Note: the PDK is modified. The flow below ran on ASAP7 with modified .lib files, in which the cells' delays, pin capacitances and power were randomly rescaled. The results are therefore not those of the original ASAP7. The other PDK files (.lef, .gds, wire RC) are unchanged.

## src/rtl/uc_arbiter_unit.sv

```systemverilog
// uc_arbiter_unit: unit-clause arbiter. It checks literals for duplicates and conflicts, then forwards new ones.
//   clk, rst (async, active-high)
//   mem2uca_valid/mem2uca_done/mem2uca : initial unit clauses from memory (LOAD state)
//   eng2uca_valid/eng2uca_empty/eng2uca: literal from the granted engine (ARB state)
//   uca2ucq : accepted new literal, one cycle after sampling (0 = none)
//   engmask : one-hot round-robin engine grant (0 = no grant)
//   conflict: sticky, set once a literal and its negation are both seen
module uc_arbiter_unit #(
    parameter int UC_LENGTH  = 1024,
    parameter int NUM_ENGINE = 4,
    localparam int W  = $clog2(UC_LENGTH) + 1,
    localparam int IW = $clog2(UC_LENGTH)
)(
    input  logic                  clk,
    input  logic                  rst,
    input  logic                  mem2uca_valid,
    input  logic                  mem2uca_done,
    input  logic signed [W-1:0]   mem2uca,
    input  logic                  eng2uca_valid,
    input  logic                  eng2uca_empty,
    input  logic signed [W-1:0]   eng2uca,
    output logic signed [W-1:0]   uca2ucq,
    output logic [NUM_ENGINE-1:0] engmask,
    output logic                  conflict
);
    typedef enum logic [1:0] {LOAD, ARB, CONFLICT} state_t;
    localparam logic [W-1:0] LIM = W'(UC_LENGTH);
    state_t state, state_next;
    logic [UC_LENGTH-1:0] pos_seen, neg_seen;
    logic [NUM_ENGINE-1:0] grant, grant_next, grant_rot;
    logic signed [W-1:0] cand;
    logic [W-1:0] mag;
    logic [IW-1:0] idx;
    logic cand_valid, neg, in_range, dup, opp, is_new, is_conf;
    // Empty beats valid: an engine reporting empty never has its literal taken.
    always_comb begin
        cand_valid = (state == LOAD) ? mem2uca_valid :
                     (state == ARB)  ? (eng2uca_valid && !eng2uca_empty) : 1'b0;
        cand       = (state == LOAD) ? mem2uca : eng2uca;
        neg        = cand[W-1];
        mag        = neg ? -cand : cand;
        idx        = mag[IW-1:0];
        in_range   = (cand != '0) && (mag < LIM);
        dup        = neg ? neg_seen[idx] : pos_seen[idx];
        opp        = neg ? pos_seen[idx] : neg_seen[idx];
        is_new     = cand_valid && in_range && !dup && !opp;
        is_conf    = cand_valid && in_range && !dup && opp;
    end
    always_comb begin
        grant_rot  = (grant << 1) | (grant >> (NUM_ENGINE - 1));
        grant_next = (state == LOAD) ? (mem2uca_done ? NUM_ENGINE'(1) : '0) :
                     (state == ARB && (eng2uca_empty || eng2uca_valid)) ? grant_rot : grant;
    end
    always_ff @(posedge clk or posedge rst) begin
        if (rst)
            state <= LOAD;
        else
            state <= state_next;
    end
    always_comb begin
        state_next = is_conf ? CONFLICT : (state == LOAD && mem2uca_done) ? ARB : state;
    end
    always_comb begin
        engmask  = (state == ARB) ? grant : '0;
        conflict = (state == CONFLICT);
    end
    always_ff @(posedge clk or posedge rst) begin
        if (rst) begin
            pos_seen <= '0;
            neg_seen <= '0;
            uca2ucq  <= '0;
            grant    <= '0;
        end else begin
            if (is_new && !neg)
                pos_seen[idx] <= 1'b1;
            if (is_new && neg)
                neg_seen[idx] <= 1'b1;
            uca2ucq <= is_new ? cand : '0;
            grant   <= grant_next;
        end
    end
endmodule

```

## config.mk

```make
export PLATFORM = asap7
export DESIGN_NAME = uc_arbiter_unit
export DESIGN_NICKNAME = d
export VERILOG_FILES = /design/src/rtl/uc_arbiter_unit.sv
export SDC_FILE = /design/constraint.sdc
export NUM_CORES = 2
export LEC_CHECK = 0
export BC_NLDM_LIB_FILES = /design/modified/asap7sc7p5t_AO_RVT_FF_nldm_211120.lib /design/modified/asap7sc7p5t_INVBUF_RVT_FF_nldm_220122.lib /design/modified/asap7sc7p5t_OA_RVT_FF_nldm_211120.lib /design/modified/asap7sc7p5t_SIMPLE_RVT_FF_nldm_211120.lib /design/modified/asap7sc7p5t_SEQ_RVT_FF_nldm_220123.lib
export BUFFER_PORTS_ARGS = -buffer_cell BUFx2_ASAP7_75t_R
export CAP_MARGIN = 40
export CORE_MARGIN = 1.5
export CORE_UTILIZATION = 30
export CORNER = BC
export CTS_CLUSTER_SIZE = 40
export DETAILED_ROUTE_END_ITERATION = 8
export PLACE_DENSITY = 0.54
export SETUP_SLACK_MARGIN = 2.0
export SYNTH_ARGS = -nofsm -noshare
export SYNTH_HDL_FRONTEND = slang
export SYNTH_SLANG_ARGS = --single-unit
```

## constraint.sdc

```tcl
# times in ps, capacitances in fF
create_clock -name clk -period 4830 [get_ports clk]
set_input_delay 1207.5 -clock clk [delete_from_list [all_inputs] [get_ports clk]]
set_output_delay 1207.5 -clock clk [all_outputs]
set_load 5 [all_outputs]
```

## asap7_excerpts/config.mk

```make
# Excerpt of asap7/config.mk
# A value set with ?= is a default, which the design's own settings replace.
export DONT_USE_CELLS          = *x1p*_ASAP7* *xp*_ASAP7*
export DONT_USE_CELLS          += SDF* ICG*
export IO_PLACER_H             ?= M4
export IO_PLACER_V             ?= M5
export PLACE_DENSITY ?= 0.60
export MIN_ROUTING_LAYER       ?= M2
export MIN_CLK_ROUTING_LAYER   ?= M4
export MAX_ROUTING_LAYER       ?= M7
```

## asap7_excerpts/tech.lef

```lef
# Excerpt of asap7/lef/asap7_tech_1x_201209.lef
LAYER M1
  TYPE ROUTING ;
  DIRECTION VERTICAL ;
  PITCH 0.036 ;
  WIDTH 0.018 ;
END M1
LAYER M2
  TYPE ROUTING ;
  DIRECTION HORIZONTAL ;
  WIDTH 0.018 ;
  PITCH 0.045 0.036 ;
END M2
LAYER M3
  TYPE ROUTING ;
  DIRECTION VERTICAL ;
  PITCH 0.036 ;
  WIDTH 0.018 ;
END M3
LAYER M4
  TYPE ROUTING ;
  DIRECTION HORIZONTAL ;
  PITCH 0.048 ;
  WIDTH 0.024 ;
END M4
LAYER M5
  TYPE ROUTING ;
  DIRECTION VERTICAL ;
  PITCH 0.048 ;
  WIDTH 0.024 ;
END M5
LAYER M6
  TYPE ROUTING ;
  DIRECTION HORIZONTAL ;
  PITCH 0.064 ;
  WIDTH 0.032 ;
END M6
LAYER M7
  TYPE ROUTING ;
  DIRECTION VERTICAL ;
  PITCH 0.064 ;
  WIDTH 0.032 ;
  TYPE ROUTING ;
  DIRECTION VERTICAL ;
END M7
# Excerpt of asap7/lef/asap7sc7p5t_28_R_1x_220121a.lef
SITE asap7sc7p5t
  CLASS CORE ;
  SIZE 0.054 BY 0.270 ;
END asap7sc7p5t
```

## asap7_excerpts/setRC.tcl

```tcl
# Excerpt of asap7/setRC.tcl
# kohm/um and fF/um, for estimates until the routed wires are extracted.
set_layer_rc -layer M2 -resistance 4.62311E-02 -capacitance 1.84542E-01
set_layer_rc -layer M3 -resistance 3.63251E-02 -capacitance 1.53955E-01
set_layer_rc -layer M4 -resistance 2.03083E-02 -capacitance 1.89434E-01
set_layer_rc -layer M5 -resistance 1.93005E-02 -capacitance 1.71593E-01
set_layer_rc -layer M6 -resistance 1.18619E-02 -capacitance 1.76146E-01
set_layer_rc -layer M7 -resistance 1.25311E-02 -capacitance 1.47030E-01
set_wire_rc -signal -resistance 3.23151E-02 -capacitance 1.73323E-01
set_wire_rc -clock -resistance 5.13971E-02 -capacitance 1.44549E-01
```

## asap7_excerpts/modified/cells.lib

```liberty
/* modified .lib (not the original values) */
/* Excerpt of the modified library that the flow read. It holds, for a selection of cell families,
   the type with the most instances after synthesis. Some cells of the worst setup path after layout
   are included. Delay tables are given for some arcs of that path, cut to the rows and columns near
   its slews and loads. Of an arc's conditions, only those that set its delay on the path are kept.
   The other tables are samples, cut to their first index points. Units and nominal conditions, the
   same in each file, are given once. Other cells, attributes and tables are omitted. */
/* /design/modified/asap7sc7p5t_AO_RVT_FF_nldm_211120.lib (modified) */
library (asap7sc7p5t_AO_RVT_FF_nldm_211120) {
  delay_model : table_lookup;
  capacitive_load_unit (1,ff);
  leakage_power_unit : "1pW";
  time_unit : "1ps";
  voltage_unit : "1V";
  nom_voltage : 0.77;
  lu_table_template (delay_template_7x7_x1) {
    variable_1 : input_net_transition;
    variable_2 : total_output_net_capacitance;
  }
  power_lut_template (power_template_7x7_x1) {
    variable_1 : input_transition_time;
    variable_2 : total_output_net_capacitance;
  }
  cell (AO21x1_ASAP7_75t_R) {
    area : 0.08748;
    leakage_power () {
      value : 81.1949;
    }
    pin (Y) {
      direction : output;
      function : "(A1 * A2) + (B)";
      max_capacitance : 46.08;
      timing () {
        related_pin : "A1";
        timing_sense : positive_unate;
        timing_type : combinational;
        cell_fall (delay_template_7x7_x1) {
          index_1 ("160, 320");
          index_2 ("0.72, 1.44");
          values ( \
            "30.1927, 32.2448", \
            "41.0943, 43.3576" \
          );
        }
      }
      internal_power () {
        related_pin : "B";
        when : "(!A1 * !A2)";
        rise_power (power_template_7x7_x1) {
          index_1 ("5, 10, 20");
          index_2 ("0.72, 1.44");
          values ( \
            "0.103387, 0.108251", \
            "0.0984231, 0.102425", \
            "0.0955164, 0.0991443" \
          );
        }
      }
    }
    pin (A1) {
      direction : input;
      capacitance : 0.601408;
      rise_capacitance : 0.601408;
      fall_capacitance : 0.593249;
    }
    pin (A2) {
      direction : input;
      capacitance : 0.615148;
      rise_capacitance : 0.615148;
      fall_capacitance : 0.614981;
    }
    pin (B) {
      direction : input;
      capacitance : 0.615429;
      rise_capacitance : 0.608013;
      fall_capacitance : 0.615429;
    }
  }
}
/* /design/modified/asap7sc7p5t_INVBUF_RVT_FF_nldm_220122.lib (modified) */
library (asap7sc7p5t_INVBUF_RVT_FF_nldm_211120) {
  lu_table_template (delay_template_7x7_x1) {
    variable_1 : input_net_transition;
    variable_2 : total_output_net_capacitance;
  }
  cell (BUFx2_ASAP7_75t_R) {
    area : 0.0729;
    leakage_power () {
      value : 73.9318;
    }
    pin (Y) {
      direction : output;
      function : "A";
      max_capacitance : 92.16;
    }
    pin (A) {
      direction : input;
      capacitance : 0.623205;
      rise_capacitance : 0.623205;
      fall_capacitance : 0.622842;
    }
  }
  cell (BUFx6f_ASAP7_75t_R) {
    area : 0.1458;
    pin (Y) {
      direction : output;
      function : "A";
      max_capacitance : 184.32;
      timing () {
        related_pin : "A";
        timing_sense : positive_unate;
        timing_type : combinational;
        cell_fall (delay_template_7x7_x1) {
          index_1 ("20, 40, 80, 160, 320");
          index_2 ("23.04, 46.08, 92.16, 184.32");
          values ( \
            "18.2075, 24.7881, 37.732, 63.5555", \
            "21.5698, 28.1734, 41.1153, 66.8939", \
            "26.3485, 32.9764, 45.9523, 71.7143", \
            "32.9818, 39.6566, 52.5499, 78.3137", \
            "42.6908, 49.5358, 62.4796, 88.2281" \
          );
        }
      }
    }
    pin (A) {
      direction : input;
      capacitance : 1.43981;
      rise_capacitance : 1.43981;
      fall_capacitance : 1.43599;
    }
  }
  cell (INVx1_ASAP7_75t_R) {
    area : 0.04374;
    leakage_power () {
      value : 33.5947;
    }
    pin (Y) {
      direction : output;
      function : "!A";
      max_capacitance : 46.08;
      timing () {
        related_pin : "A";
        timing_sense : negative_unate;
        timing_type : combinational;
        cell_rise (delay_template_7x7_x1) {
          index_1 ("5, 10");
          index_2 ("0.72, 1.44, 2.88");
          values ( \
            "3.60364, 4.97388, 7.65702", \
            "4.62915, 6.14069, 8.81174" \
          );
        }
      }
    }
    pin (A) {
      direction : input;
      capacitance : 0.663205;
      rise_capacitance : 0.663168;
      fall_capacitance : 0.663205;
    }
  }
}
/* /design/modified/asap7sc7p5t_OA_RVT_FF_nldm_211120.lib (modified) */
library (asap7sc7p5t_OA_RVT_FF_nldm_211120) {
  lu_table_template (delay_template_7x7_x1) {
    variable_1 : input_net_transition;
    variable_2 : total_output_net_capacitance;
  }
  cell (OA211x2_ASAP7_75t_R) {
    area : 0.11664;
    leakage_power () {
      value : 109.87;
    }
    pin (Y) {
      direction : output;
      function : "(A1 * B * C) + (A2 * B * C)";
      max_capacitance : 92.16;
      timing () {
        related_pin : "C";
        timing_sense : positive_unate;
        timing_type : combinational;
        when : "(A1 * !A2 * B)";
        cell_rise (delay_template_7x7_x1) {
          index_1 ("10, 20");
          index_2 ("1.44, 2.88, 5.76");
          values ( \
            "12.7888, 14.5461, 17.4608", \
            "13.6174, 15.3656, 18.2739" \
          );
        }
      }
    }
    pin (A1) {
      direction : input;
      capacitance : 0.508696;
      rise_capacitance : 0.504441;
      fall_capacitance : 0.508696;
    }
    pin (A2) {
      direction : input;
      capacitance : 0.536194;
      rise_capacitance : 0.535863;
      fall_capacitance : 0.536194;
    }
    pin (B) {
      direction : input;
      capacitance : 0.410796;
      rise_capacitance : 0.410796;
      fall_capacitance : 0.404474;
    }
    pin (C) {
      direction : input;
      capacitance : 0.420425;
      rise_capacitance : 0.420425;
      fall_capacitance : 0.412793;
    }
  }
}
/* /design/modified/asap7sc7p5t_SIMPLE_RVT_FF_nldm_211120.lib (modified) */
library (asap7sc7p5t_SIMPLE_RVT_FF_nldm_250407) {
  lu_table_template (delay_template_7x7) {
    variable_1 : input_net_transition;
    variable_2 : total_output_net_capacitance;
  }
  power_lut_template (power_template_7x7) {
    variable_1 : input_transition_time;
    variable_2 : total_output_net_capacitance;
  }
  cell (AND3x1_ASAP7_75t_R) {
    area : 0.08748;
    cell_leakage_power : 80.6029;
    leakage_power () {
      value : 80.6029;
    }
    pin (Y) {
      direction : output;
      function : "(A * B * C)";
      max_capacitance : 46.08;
      timing () {
        related_pin : "A";
        timing_sense : positive_unate;
        timing_type : combinational;
        cell_rise (delay_template_7x7) {
          index_1 ("5, 10, 20");
          index_2 ("0.72, 1.44");
          values ( \
            "15.5534, 18.0812", \
            "16.7933, 19.3071", \
            "19.2512, 21.7781" \
          );
        }
      }
      internal_power () {
        related_pin : "C";
        rise_power (power_template_7x7) {
          index_1 ("5, 10");
          index_2 ("0.72, 1.44");
          values ( \
            "0.300564, 0.308726", \
            "0.291701, 0.299775" \
          );
        }
      }
    }
    pin (A) {
      direction : input;
      capacitance : 0.672922;
      rise_capacitance : 0.671995;
      fall_capacitance : 0.672922;
    }
    pin (B) {
      direction : input;
      capacitance : 0.63082;
      rise_capacitance : 0.63082;
      fall_capacitance : 0.619314;
    }
    pin (C) {
      direction : input;
      capacitance : 0.66478;
      rise_capacitance : 0.66478;
      fall_capacitance : 0.652482;
    }
  }
  cell (NAND2x1_ASAP7_75t_R) {
    area : 0.08748;
    cell_leakage_power : 99.311;
    leakage_power () {
      value : 99.311;
    }
    pin (Y) {
      direction : output;
      function : "(!A) + (!B)";
      max_capacitance : 46.08;
    }
    pin (A) {
      direction : input;
      capacitance : 1.14372;
      rise_capacitance : 1.14372;
      fall_capacitance : 1.10803;
    }
    pin (B) {
      direction : input;
      capacitance : 1.14538;
      rise_capacitance : 1.14368;
      fall_capacitance : 1.14538;
    }
  }
  cell (NAND3x2_ASAP7_75t_R) {
    area : 0.2916;
    pin (Y) {
      direction : output;
      function : "(!A) + (!B) + (!C)";
      max_capacitance : 92.16;
      timing () {
        related_pin : "C";
        timing_sense : negative_unate;
        timing_type : combinational;
        cell_rise (delay_template_7x7) {
          index_1 ("10, 20, 40");
          index_2 ("46.08, 92.16");
          values ( \
            "37.325, 68.7592", \
            "39.1021, 70.558", \
            "42.7035, 74.1448" \
          );
        }
      }
    }
    pin (A) {
      direction : input;
      capacitance : 3.06457;
      rise_capacitance : 3.05382;
      fall_capacitance : 3.06457;
    }
    pin (B) {
      direction : input;
      capacitance : 2.9902;
      rise_capacitance : 2.9902;
      fall_capacitance : 2.89504;
    }
    pin (C) {
      direction : input;
      capacitance : 2.77434;
      rise_capacitance : 2.77434;
      fall_capacitance : 2.67123;
    }
  }
  cell (NOR2x1_ASAP7_75t_R) {
    area : 0.08748;
    cell_leakage_power : 70.1855;
    leakage_power () {
      value : 70.1855;
    }
    pin (Y) {
      direction : output;
      function : "(!A * !B)";
      max_capacitance : 46.08;
      timing () {
        related_pin : "A";
        timing_sense : negative_unate;
        timing_type : combinational;
        cell_rise (delay_template_7x7) {
          index_1 ("5, 10, 20");
          index_2 ("0.72, 1.44, 2.88");
          values ( \
            "4.25595, 5.44087, 7.75843", \
            "5.02041, 6.24315, 8.57231", \
            "6.00528, 7.46313, 10.0512" \
          );
        }
      }
    }
    pin (A) {
      direction : input;
      capacitance : 0.806186;
      rise_capacitance : 0.779035;
      fall_capacitance : 0.806186;
    }
    pin (B) {
      direction : input;
      capacitance : 0.817101;
      rise_capacitance : 0.817101;
      fall_capacitance : 0.81565;
    }
  }
  cell (OR3x1_ASAP7_75t_R) {
    area : 0.08748;
    cell_leakage_power : 80.0874;
    leakage_power () {
      value : 80.0874;
    }
    pin (Y) {
      direction : output;
      function : "(A) + (B) + (C)";
      max_capacitance : 46.08;
      timing () {
        related_pin : "B";
        timing_sense : positive_unate;
        timing_type : combinational;
        cell_rise (delay_template_7x7) {
          index_1 ("5, 10");
          index_2 ("0.72, 1.44");
          values ( \
            "6.59295, 7.90379", \
            "7.5193, 8.83153" \
          );
        }
      }
    }
    pin (A) {
      direction : input;
      capacitance : 0.503345;
      rise_capacitance : 0.503345;
      fall_capacitance : 0.5024;
    }
    pin (B) {
      direction : input;
      capacitance : 0.472154;
      rise_capacitance : 0.463124;
      fall_capacitance : 0.472154;
    }
    pin (C) {
      direction : input;
      capacitance : 0.497626;
      rise_capacitance : 0.487536;
      fall_capacitance : 0.497626;
    }
  }
  cell (TIEHIx1_ASAP7_75t_R) {
    area : 0.04374;
    cell_leakage_power : 1.18484;
    leakage_power () {
      value : 1.18484;
    }
    pin (H) {
      direction : output;
      function : "1";
    }
  }
  cell (XNOR2x2_ASAP7_75t_R) {
    area : 0.16038;
    cell_leakage_power : 200.675;
    leakage_power () {
      value : 200.675;
    }
    pin (Y) {
      direction : output;
      function : "(A * B) + (!A * !B)";
      max_capacitance : 92.16;
      timing () {
        related_pin : "A";
        timing_sense : non_unate;
        timing_type : combinational;
        cell_rise (delay_template_7x7) {
          index_1 ("5, 10");
          index_2 ("1.44, 2.88, 5.76");
          values ( \
            "11.8191, 13.1115, 15.4319", \
            "12.4777, 13.7732, 16.0912" \
          );
        }
      }
    }
    pin (A) {
      direction : input;
      capacitance : 0.898259;
      rise_capacitance : 0.892939;
      fall_capacitance : 0.898259;
    }
    pin (B) {
      direction : input;
      capacitance : 0.841902;
      rise_capacitance : 0.841902;
      fall_capacitance : 0.76212;
    }
  }
}
/* /design/modified/asap7sc7p5t_SEQ_RVT_FF_nldm_220123.lib (modified) */
library (asap7sc7p5t_SEQ_RVT_FF_nldm_220123) {
  lu_table_template (delay_template_7x7) {
    variable_1 : input_net_transition;
    variable_2 : total_output_net_capacitance;
  }
  power_lut_template (passive_power_template_7x1) {
    variable_1 : input_transition_time;
  }
  cell (DFFASRHQNx1_ASAP7_75t_R) {
    area : 0.37908;
    leakage_power () {
      value : 276.473;
    }
    pin (QN) {
      direction : output;
      function : "IQN";
      max_capacitance : 46.08;
      timing () {
        related_pin : "CLK";
        timing_sense : non_unate;
        timing_type : rising_edge;
        cell_rise (delay_template_7x7) {
          index_1 ("5, 10");
          index_2 ("0.72, 1.44, 2.88");
          values ( \
            "31.0329, 33.9997, 38.8965", \
            "32.3056, 35.2808, 40.1801" \
          );
        }
      }
    }
    pin (CLK) {
      direction : input;
      capacitance : 0.488057;
      rise_capacitance : 0.488057;
      fall_capacitance : 0.487869;
      internal_power () {
        when : "(!D * !RESETN * !SETN * !QN)";
        rise_power (passive_power_template_7x1) {
          index_1 ("5, 10, 20");
          values ( \
            "0.30774, 0.303287, 0.298974" \
          );
        }
      }
    }
    pin (D) {
      direction : input;
      capacitance : 0.604726;
      rise_capacitance : 0.604726;
      fall_capacitance : 0.601896;
    }
    pin (RESETN) {
      direction : input;
      capacitance : 0.778822;
      rise_capacitance : 0.778822;
      fall_capacitance : 0.776294;
    }
    pin (SETN) {
      direction : input;
      capacitance : 1.12953;
      rise_capacitance : 1.12725;
      fall_capacitance : 1.12953;
    }
    ff (IQN,IQNN) {
      clear : "!SETN";
      clocked_on : "CLK";
      next_state : "!D";
      preset : "!RESETN";
    }
  }
}
```

Results with the modified .lib:
# == Yosys cells after proc, flatten, opt, wreduce, memory -nomap -nowiden ==
# Index checks and enable logic that the tools add are counted.
# totals
register_bits,2065
inputBits,28
output_inout_bits,16
# op_classes
n_addsub,1
n_lt_le_gt_ge,3
eq_ne,2
n_mux,19
bitwise_logic,3
reduce_logical,20
# op_table
cell,n
$or A1024 B1024 Y1024,2
$mux W11,3
$bmux W1 S10,2
$mux W4,3
$logic_and A1 B1 Y1,11
$lt A10 B11 Y1 const B,1
$lt A11 B11 Y1 const B,1
$neg A11 Y11,1
$reduce_bool A11 Y1,1
$demux W1 S10,1
$ge A10 B1 Y1 const B,1
$mux W1,8
$logic_not A1 Y1,4
$mux W2,2
$or A4 B1 Y4,1
$reduce_bool A2 Y1,2
$eq A2 B1 Y1 const B,1
$eq A2 B2 Y1 const B,1
$logic_not A2 Y1,1
$logic_or A1 B1 Y1,1

# == Logic depth before layout (Yosys ltp) ==
# logic_depth
depth_word,11
ltp_mapped,23
mapped_depth_nobuf,13

# == Least setup slack after synthesis ==
# Ideal clock, no wire load.
# synth_path
path_kind,input -> register
startpoint,input mem2uca[1]
endpoint,register neg_seen[1000]
arrival_time_ps,1487.8
t_required_ps,4825.8
path_slack_ps,3338.0
stages,19
n_path_buf,8
cell_sequence,AND3x1 AO21x1 BUFx2 XNOR2x2 BUFx2 BUFx2 BUFx2 AO21x1 OA211x2 OR4x1 AO222x2 OR4x1 OR4x1 OA211x2 BUFx6f BUFx12f BUFx4f BUFx3 AO21x1
# synth_via
elab_chain_cells,10
word_cells_on_any_way,24
cone_classes,add/sub: 1; order compare: 3; mux: 10; bitwise: 1; reduce/logical: 9
# synth_rtl
element,line,rtl
"start, declared",18,"input logic signed [W-1:0] mem2uca,"
$mux W11 *,39,cand = (state == LOAD) ? mem2uca : eng2uca;
$neg A11 Y11,41,mag = neg ? -cand : cand;
$mux W11,41,
$bmux W1 S10,"44, 45",
$mux W1 (not written as such),"44, 45",
$mux W1,44,dup = neg ? neg_seen[idx] : pos_seen[idx];
$logic_not A1 Y1,46,is_new = cand_valid && in_range && !dup && !opp;
$logic_and A1 B1 Y1 (2 in a row),46,
$logic_and A1 B1 Y1,76,if (is_new && neg)
"end signal, assigned",70,neg_seen <= '0;
"end signal, assigned by index",77,neg_seen[idx] <= 1'b1;
"end, declared",29,"logic [UC_LENGTH-1:0] pos_seen, neg_seen;"
# Mark *: on every way between the ends. The rest lies on a longest branch, timed or not. The select of a mux whose other input is x is not followed.
# A chain may end at the register's enable or synchronous reset.

# == Worst setup path after layout ==
# layout_path
startpoint,input mem2uca[0]
endpoint,register neg_seen[982]
# The elaborated chain is that of the path after synthesis.

# == Use of the excerpt's cells after synthesis ==
# synth_cells_by_type
cell_type,n,area_um2
AO21x1,2534,221.674
INVx1,2068,90.454
DFFASRHQNx1,2065,782.800
AND3x1,1796,157.114
BUFx2,1187,86.532
OA211x2,861,100.427
NAND2x1,581,50.826
OR3x1,335,29.306
BUFx6f,190,27.702
NOR2x1,21,1.837
XNOR2x2,7,1.123
NAND3x2,1,0.292
TIEHIx1,1,0.044
other types (27),1573,169.288
all cells,13220,1719.419

# == Slew, load and delay along the final worst setup path ==
# Extracted parasitics: loads include the wires, and delays are computed at the effective capacitance, not at the whole load.
# layout_path_start
path_kind,input -> register
input_arrival_ps,1207.5
# layout_path_arcs
cell_type,pins,edges,input_wire_delay_ps,input_transition_ps,output_load_fF,cell_delay_ps
BUFx2,A->Y,fall->fall,0.1,0.2,4.72,11.4
NAND3x2,C->Y,fall->rise,0.6,11.4,48.29,14.7
OAI21x1,B->Y,rise->fall,23.2,116.6,4.69,20.8
BUFx6f,A->Y,fall->fall,0.3,28.9,74.27,22.2
BUFx3,A->Y,fall->fall,14.2,68.0,53.50,33.0
BUFx6f,A->Y,fall->fall,40.8,141.2,81.83,30.6
BUFx6f,A->Y,fall->fall,44.8,153.1,104.30,33.8
BUFx3,A->Y,fall->fall,115.4,362.6,55.69,60.3
BUFx6f,A->Y,fall->fall,11.8,87.3,96.93,28.0
NAND2x1,B->Y,fall->rise,95.4,299.9,0.51,17.5
OA211x2,C->Y,rise->rise,0.0,19.2,0.54,12.5
OR3x1,B->Y,rise->rise,0.0,8.7,1.34,8.4
AOI21x1,A1->Y,rise->fall,0.2,8.5,0.79,5.9
OR4x1,A->Y,fall->fall,0.1,15.9,0.94,15.8
AO22x1,A2->Y,fall->fall,0.2,7.1,1.73,16.9
OA21x2,A1->Y,fall->fall,0.4,14.4,0.79,10.9
OR4x1,C->Y,fall->fall,0.1,4.3,1.63,17.8
OA211x2,A1->Y,fall->fall,0.1,9.4,30.19,28.6
BUFx16f,A->Y,fall->fall,2.5,57.9,46.67,21.5
BUFx6f,A->Y,fall->fall,13.9,46.2,32.29,19.1
BUFx16f,A->Y,fall->fall,3.5,26.6,82.70,15.9
BUFx6f,A->Y,fall->fall,65.6,205.3,88.05,34.1
AO21x1,A1->Y,fall->fall,108.3,339.6,0.74,42.5
# layout_capture
arrival_time_ps,2271.3
t_required_ps,4888.9
path_slack_ps,2617.6

Results with the modified .lib:
==> metrics.yaml <==
drt:
  avgRoutedWirePerCell_um: 3.365
  drtPass1Iterations: 6
  antenna_left: 0
  wl_m2_mm: 19.55
  drc: 0
  vias_per_cell: 8.482
  wl_mm: 51.77
  dr.first_iter.drc_count: 4107
  vias: 130500
  wl_m3_mm: 25.61
  wl_m4_mm: 5.940
placed_design:
  dpl.hpwl_mm: 28.18
  io_buffers: 43
  place_congestion: 0.5594
global_routing:
  grt_pass1_vias: 110500
  grt_start_max_net_pins: 129
  grt_usage: 0.09527
  grt_pass1_wl_mm: 73.21
  grt_overflow: 0
clock_tree:
  cts_resized: 0
  cts_hold_buffers: 0
  numCtsBuffers: 107
  cts-root-buf: "BUFx16f"
  clk_path_buf_depth: 4
  worst_skew_pair.late_latency_ps: 81
  cts_tree: "built"
  htreeDepth: 3
  postCtsSetupRepairBufs: 0
  clock-sinks: 2065
  cts.clk_slew.worst_paths_ps: 10
timing:
  fin_tns_setup_ps: 0
  tightest_slew_ps: 373.1
  hold_viol_final: 0
  setup_violations: 0
  rsz0062_at_grt: "no"
  period_share: 0.4580
  finalClockSkew_ps: 18.34
  period_minus_slack_ps: 2212
  relSlewSlack: -0.1660
  fmax_ghz: 0.4520
  slew_violations: 169
finish:
  utilization: 0.3212
  diodes: 0
  post_route_cells_drive_above_1_share: 0.1570
  syn_to_final_growth_pct: 6.448
  final_nets: 14350
  fillers: 26640
hold_path:
  hp-class: "flop to flop"
power_and_ir_drop:
  p_leak_uw: 1.073
  power.density_nw_per_um2: 515.4
  peakVddDrop_mv: 0.4245
worst_setup_path:
  cp.required_ps: 4889
  arrival_ps: 2271
  criticalPathCategory: "primary input to flop"
  crit_path_start_kind: "primary input"
  worstPathMaxFanout: 108
  crit_path_end_kind: "flop"
run_status:
  outcome: "finished with violations"
  violations: "max-slew violations"
yosys:
  synth_seq_cells: 2065
  syn_area_um2: 1719
  ys_types: 40
  yosysWarnings: 1
  netlist_instances: 13220
  ys_seq_area_frac: 0.4553
  syn_area_per_cell_um2: 0.1301
floorplan:
  boundaryPins: 44
  start_util: 0.3017
  core.rowCount: 279
  die_area_um2: 6194
  fp.dieW_um: 78.71
  die_h_um: 78.71
  core_um2: 5699
run:
  max_cap_viol_count: 0
cell type report:
type                    instances  area, um2  share of cell area
tie cells                    2065      90.32             0.04935
repair buffers                319      45.53             0.02488
well taps                     979      28.55             0.01560
multi-input cells            7693      730.4              0.3990
clock buffers                 160      57.98             0.03168
flip-flops and latches       2065      782.8              0.4277
clock inverters                35      4.243            0.002318
inverters                    2068      90.50             0.04944
per-stage QoR:
| stage | total power (uW) | cell area [um2] | setup WS (ps) | instances | hold WS [ps] |
|---|---|---|---|---|---|
| floorplan | 465.4 | 1810 | 868.7 | 15280 | 25.52 |
| global placement | 500.7 | 1748 | 2773 | 15120 | 26.82 |
| detailed placement | 502.7 | 1766 | 2859 | 15180 | 26.35 |
| CTS | 941.9 | 1829 | 2920 | 15380 | 26.57 |
| global route | 969.5 | 1830 | 2726 | 15380 | 27.37 |
| finish | 943.2 | 1830 | 2618 | 15380 | 26.71 |
final timing paths:
path | slack (ps) | from | to | depth (start not counted)
min in group asynchronous | 1132 | rst | pos_seen[713] | 2
max | 2618 | mem2uca[0] | neg_seen[982] | 23
max reg2reg | 3628 | state[1] | neg_seen[982] | 23
min | 27 | neg_seen[0] | neg_seen[0] | 1
max in group asynchronous | 3366 | rst | neg_seen[933] | 8
min reg2reg | 27 | neg_seen[0] | neg_seen[0] | 1
metal layers:
| layer | global-route usage | part of all wire |
|---|---|---|
| M7 | 0 | 0 |
| M6 | 0.0005610 | 0.00066 |
| M5 | 0.008027 | 0.012 |
| M4 | 0.02454 | 0.11 |
| M3 | 0.2002 | 0.49 |
| M2 | 0.2294 | 0.38 |
registers in the layout, summed over array words and instances, names as in the netlist:
register  flops
grant         4
neg_seen   1024
pos_seen   1024
state         2
uca2ucq      11
cells in the mapped netlist, drive strengths merged:
master | count | area (um2)
AND2 | 720 | 63.10
AND3 | 1796 | 157.1
AND4 | 18 | 1.837
AND5 | 1 | 0.1166
AO21 | 2534 | 221.7
AO22 | 128 | 16.80
AO221 | 176 | 25.66
AO222 | 8 | 1.400
AO32 | 129 | 15.05
AO33 | 1 | 0.1458
AOI21 | 137 | 15.98
AOI211 | 3 | 0.5249
AOI22 | 3 | 0.4374
AOI221 | 1 | 0.2041
BUF | 1393 | 116.0
DFFASRHQN | 2065 | 782.8
INV | 2068 | 90.45
NAND2 | 581 | 50.83
NAND3 | 3 | 0.6124
NOR2 | 21 | 1.837
NOR3 | 1 | 0.1604
OA21 | 105 | 10.72
OA211 | 861 | 100.4
OA22 | 16 | 2.333
OA31 | 10 | 2.187
OA33 | 1 | 0.1458
OAI21 | 10 | 1.166
OAI22 | 7 | 1.021
OR2 | 5 | 0.4374
OR3 | 335 | 29.31
OR4 | 67 | 6.838
OR5 | 8 | 0.9331
TIEHI | 1 | 0.04374
XNOR2 | 7 | 1.123
cell usage in the layout (no fill, tap or decap), types with 11 or more instances in the layout:
master       count
AND2x2         717
AND3x1        1796
AND4x1          18
AO21x1        2531
AO221x1        176
AO22x1         127
AO32x1         124
AOI21x1        137
BUFx12          19
BUFx16f         63
BUFx2           52
BUFx24         110
BUFx3          139
BUFx6f          76
BUFx8           16
DFFASRHQNx1   2065
INVx1         2066
INVx3           18
INVx4           11
NAND2x1        580
NOR2x1          21
OA211x2        861
OA21x2         105
OA22x2          16
OR3x1          335
OR4x1           67
TIEHIx1       2065
critical path, cell delays in order:
cell     delay, ps
BUFx2           11
NAND3x2         15
OAI21x1         21
BUFx6f          22
BUFx3           33
BUFx6f          31
BUFx6f          34
BUFx3           60
BUFx6f          28
NAND2x1         18
OA211x2         12
OR3x1            8
AOI21x1          6
OR4x1           16
AO22x1          17
OA21x2          11
OR4x1           18
OA211x2         29
BUFx16f         22
BUFx6f          19
BUFx16f         16
BUFx6f          34
AO21x1          42
cells by family after synthesis:
logic type      share of synthesized area
compound gates                     0.2419
xor+xnor                        0.0006529
buf+inv                            0.1201
flops                              0.4553
other cells                    0.00002544
simple gates                       0.1821
power by group:
group	leakage, uW	internal, uW	switching [uW]
logic	0.723	52.1	127
registers	0.297	319	0
clock network	0.0531	197	247
No activity file was read; power rests on OpenSTA's default activity.
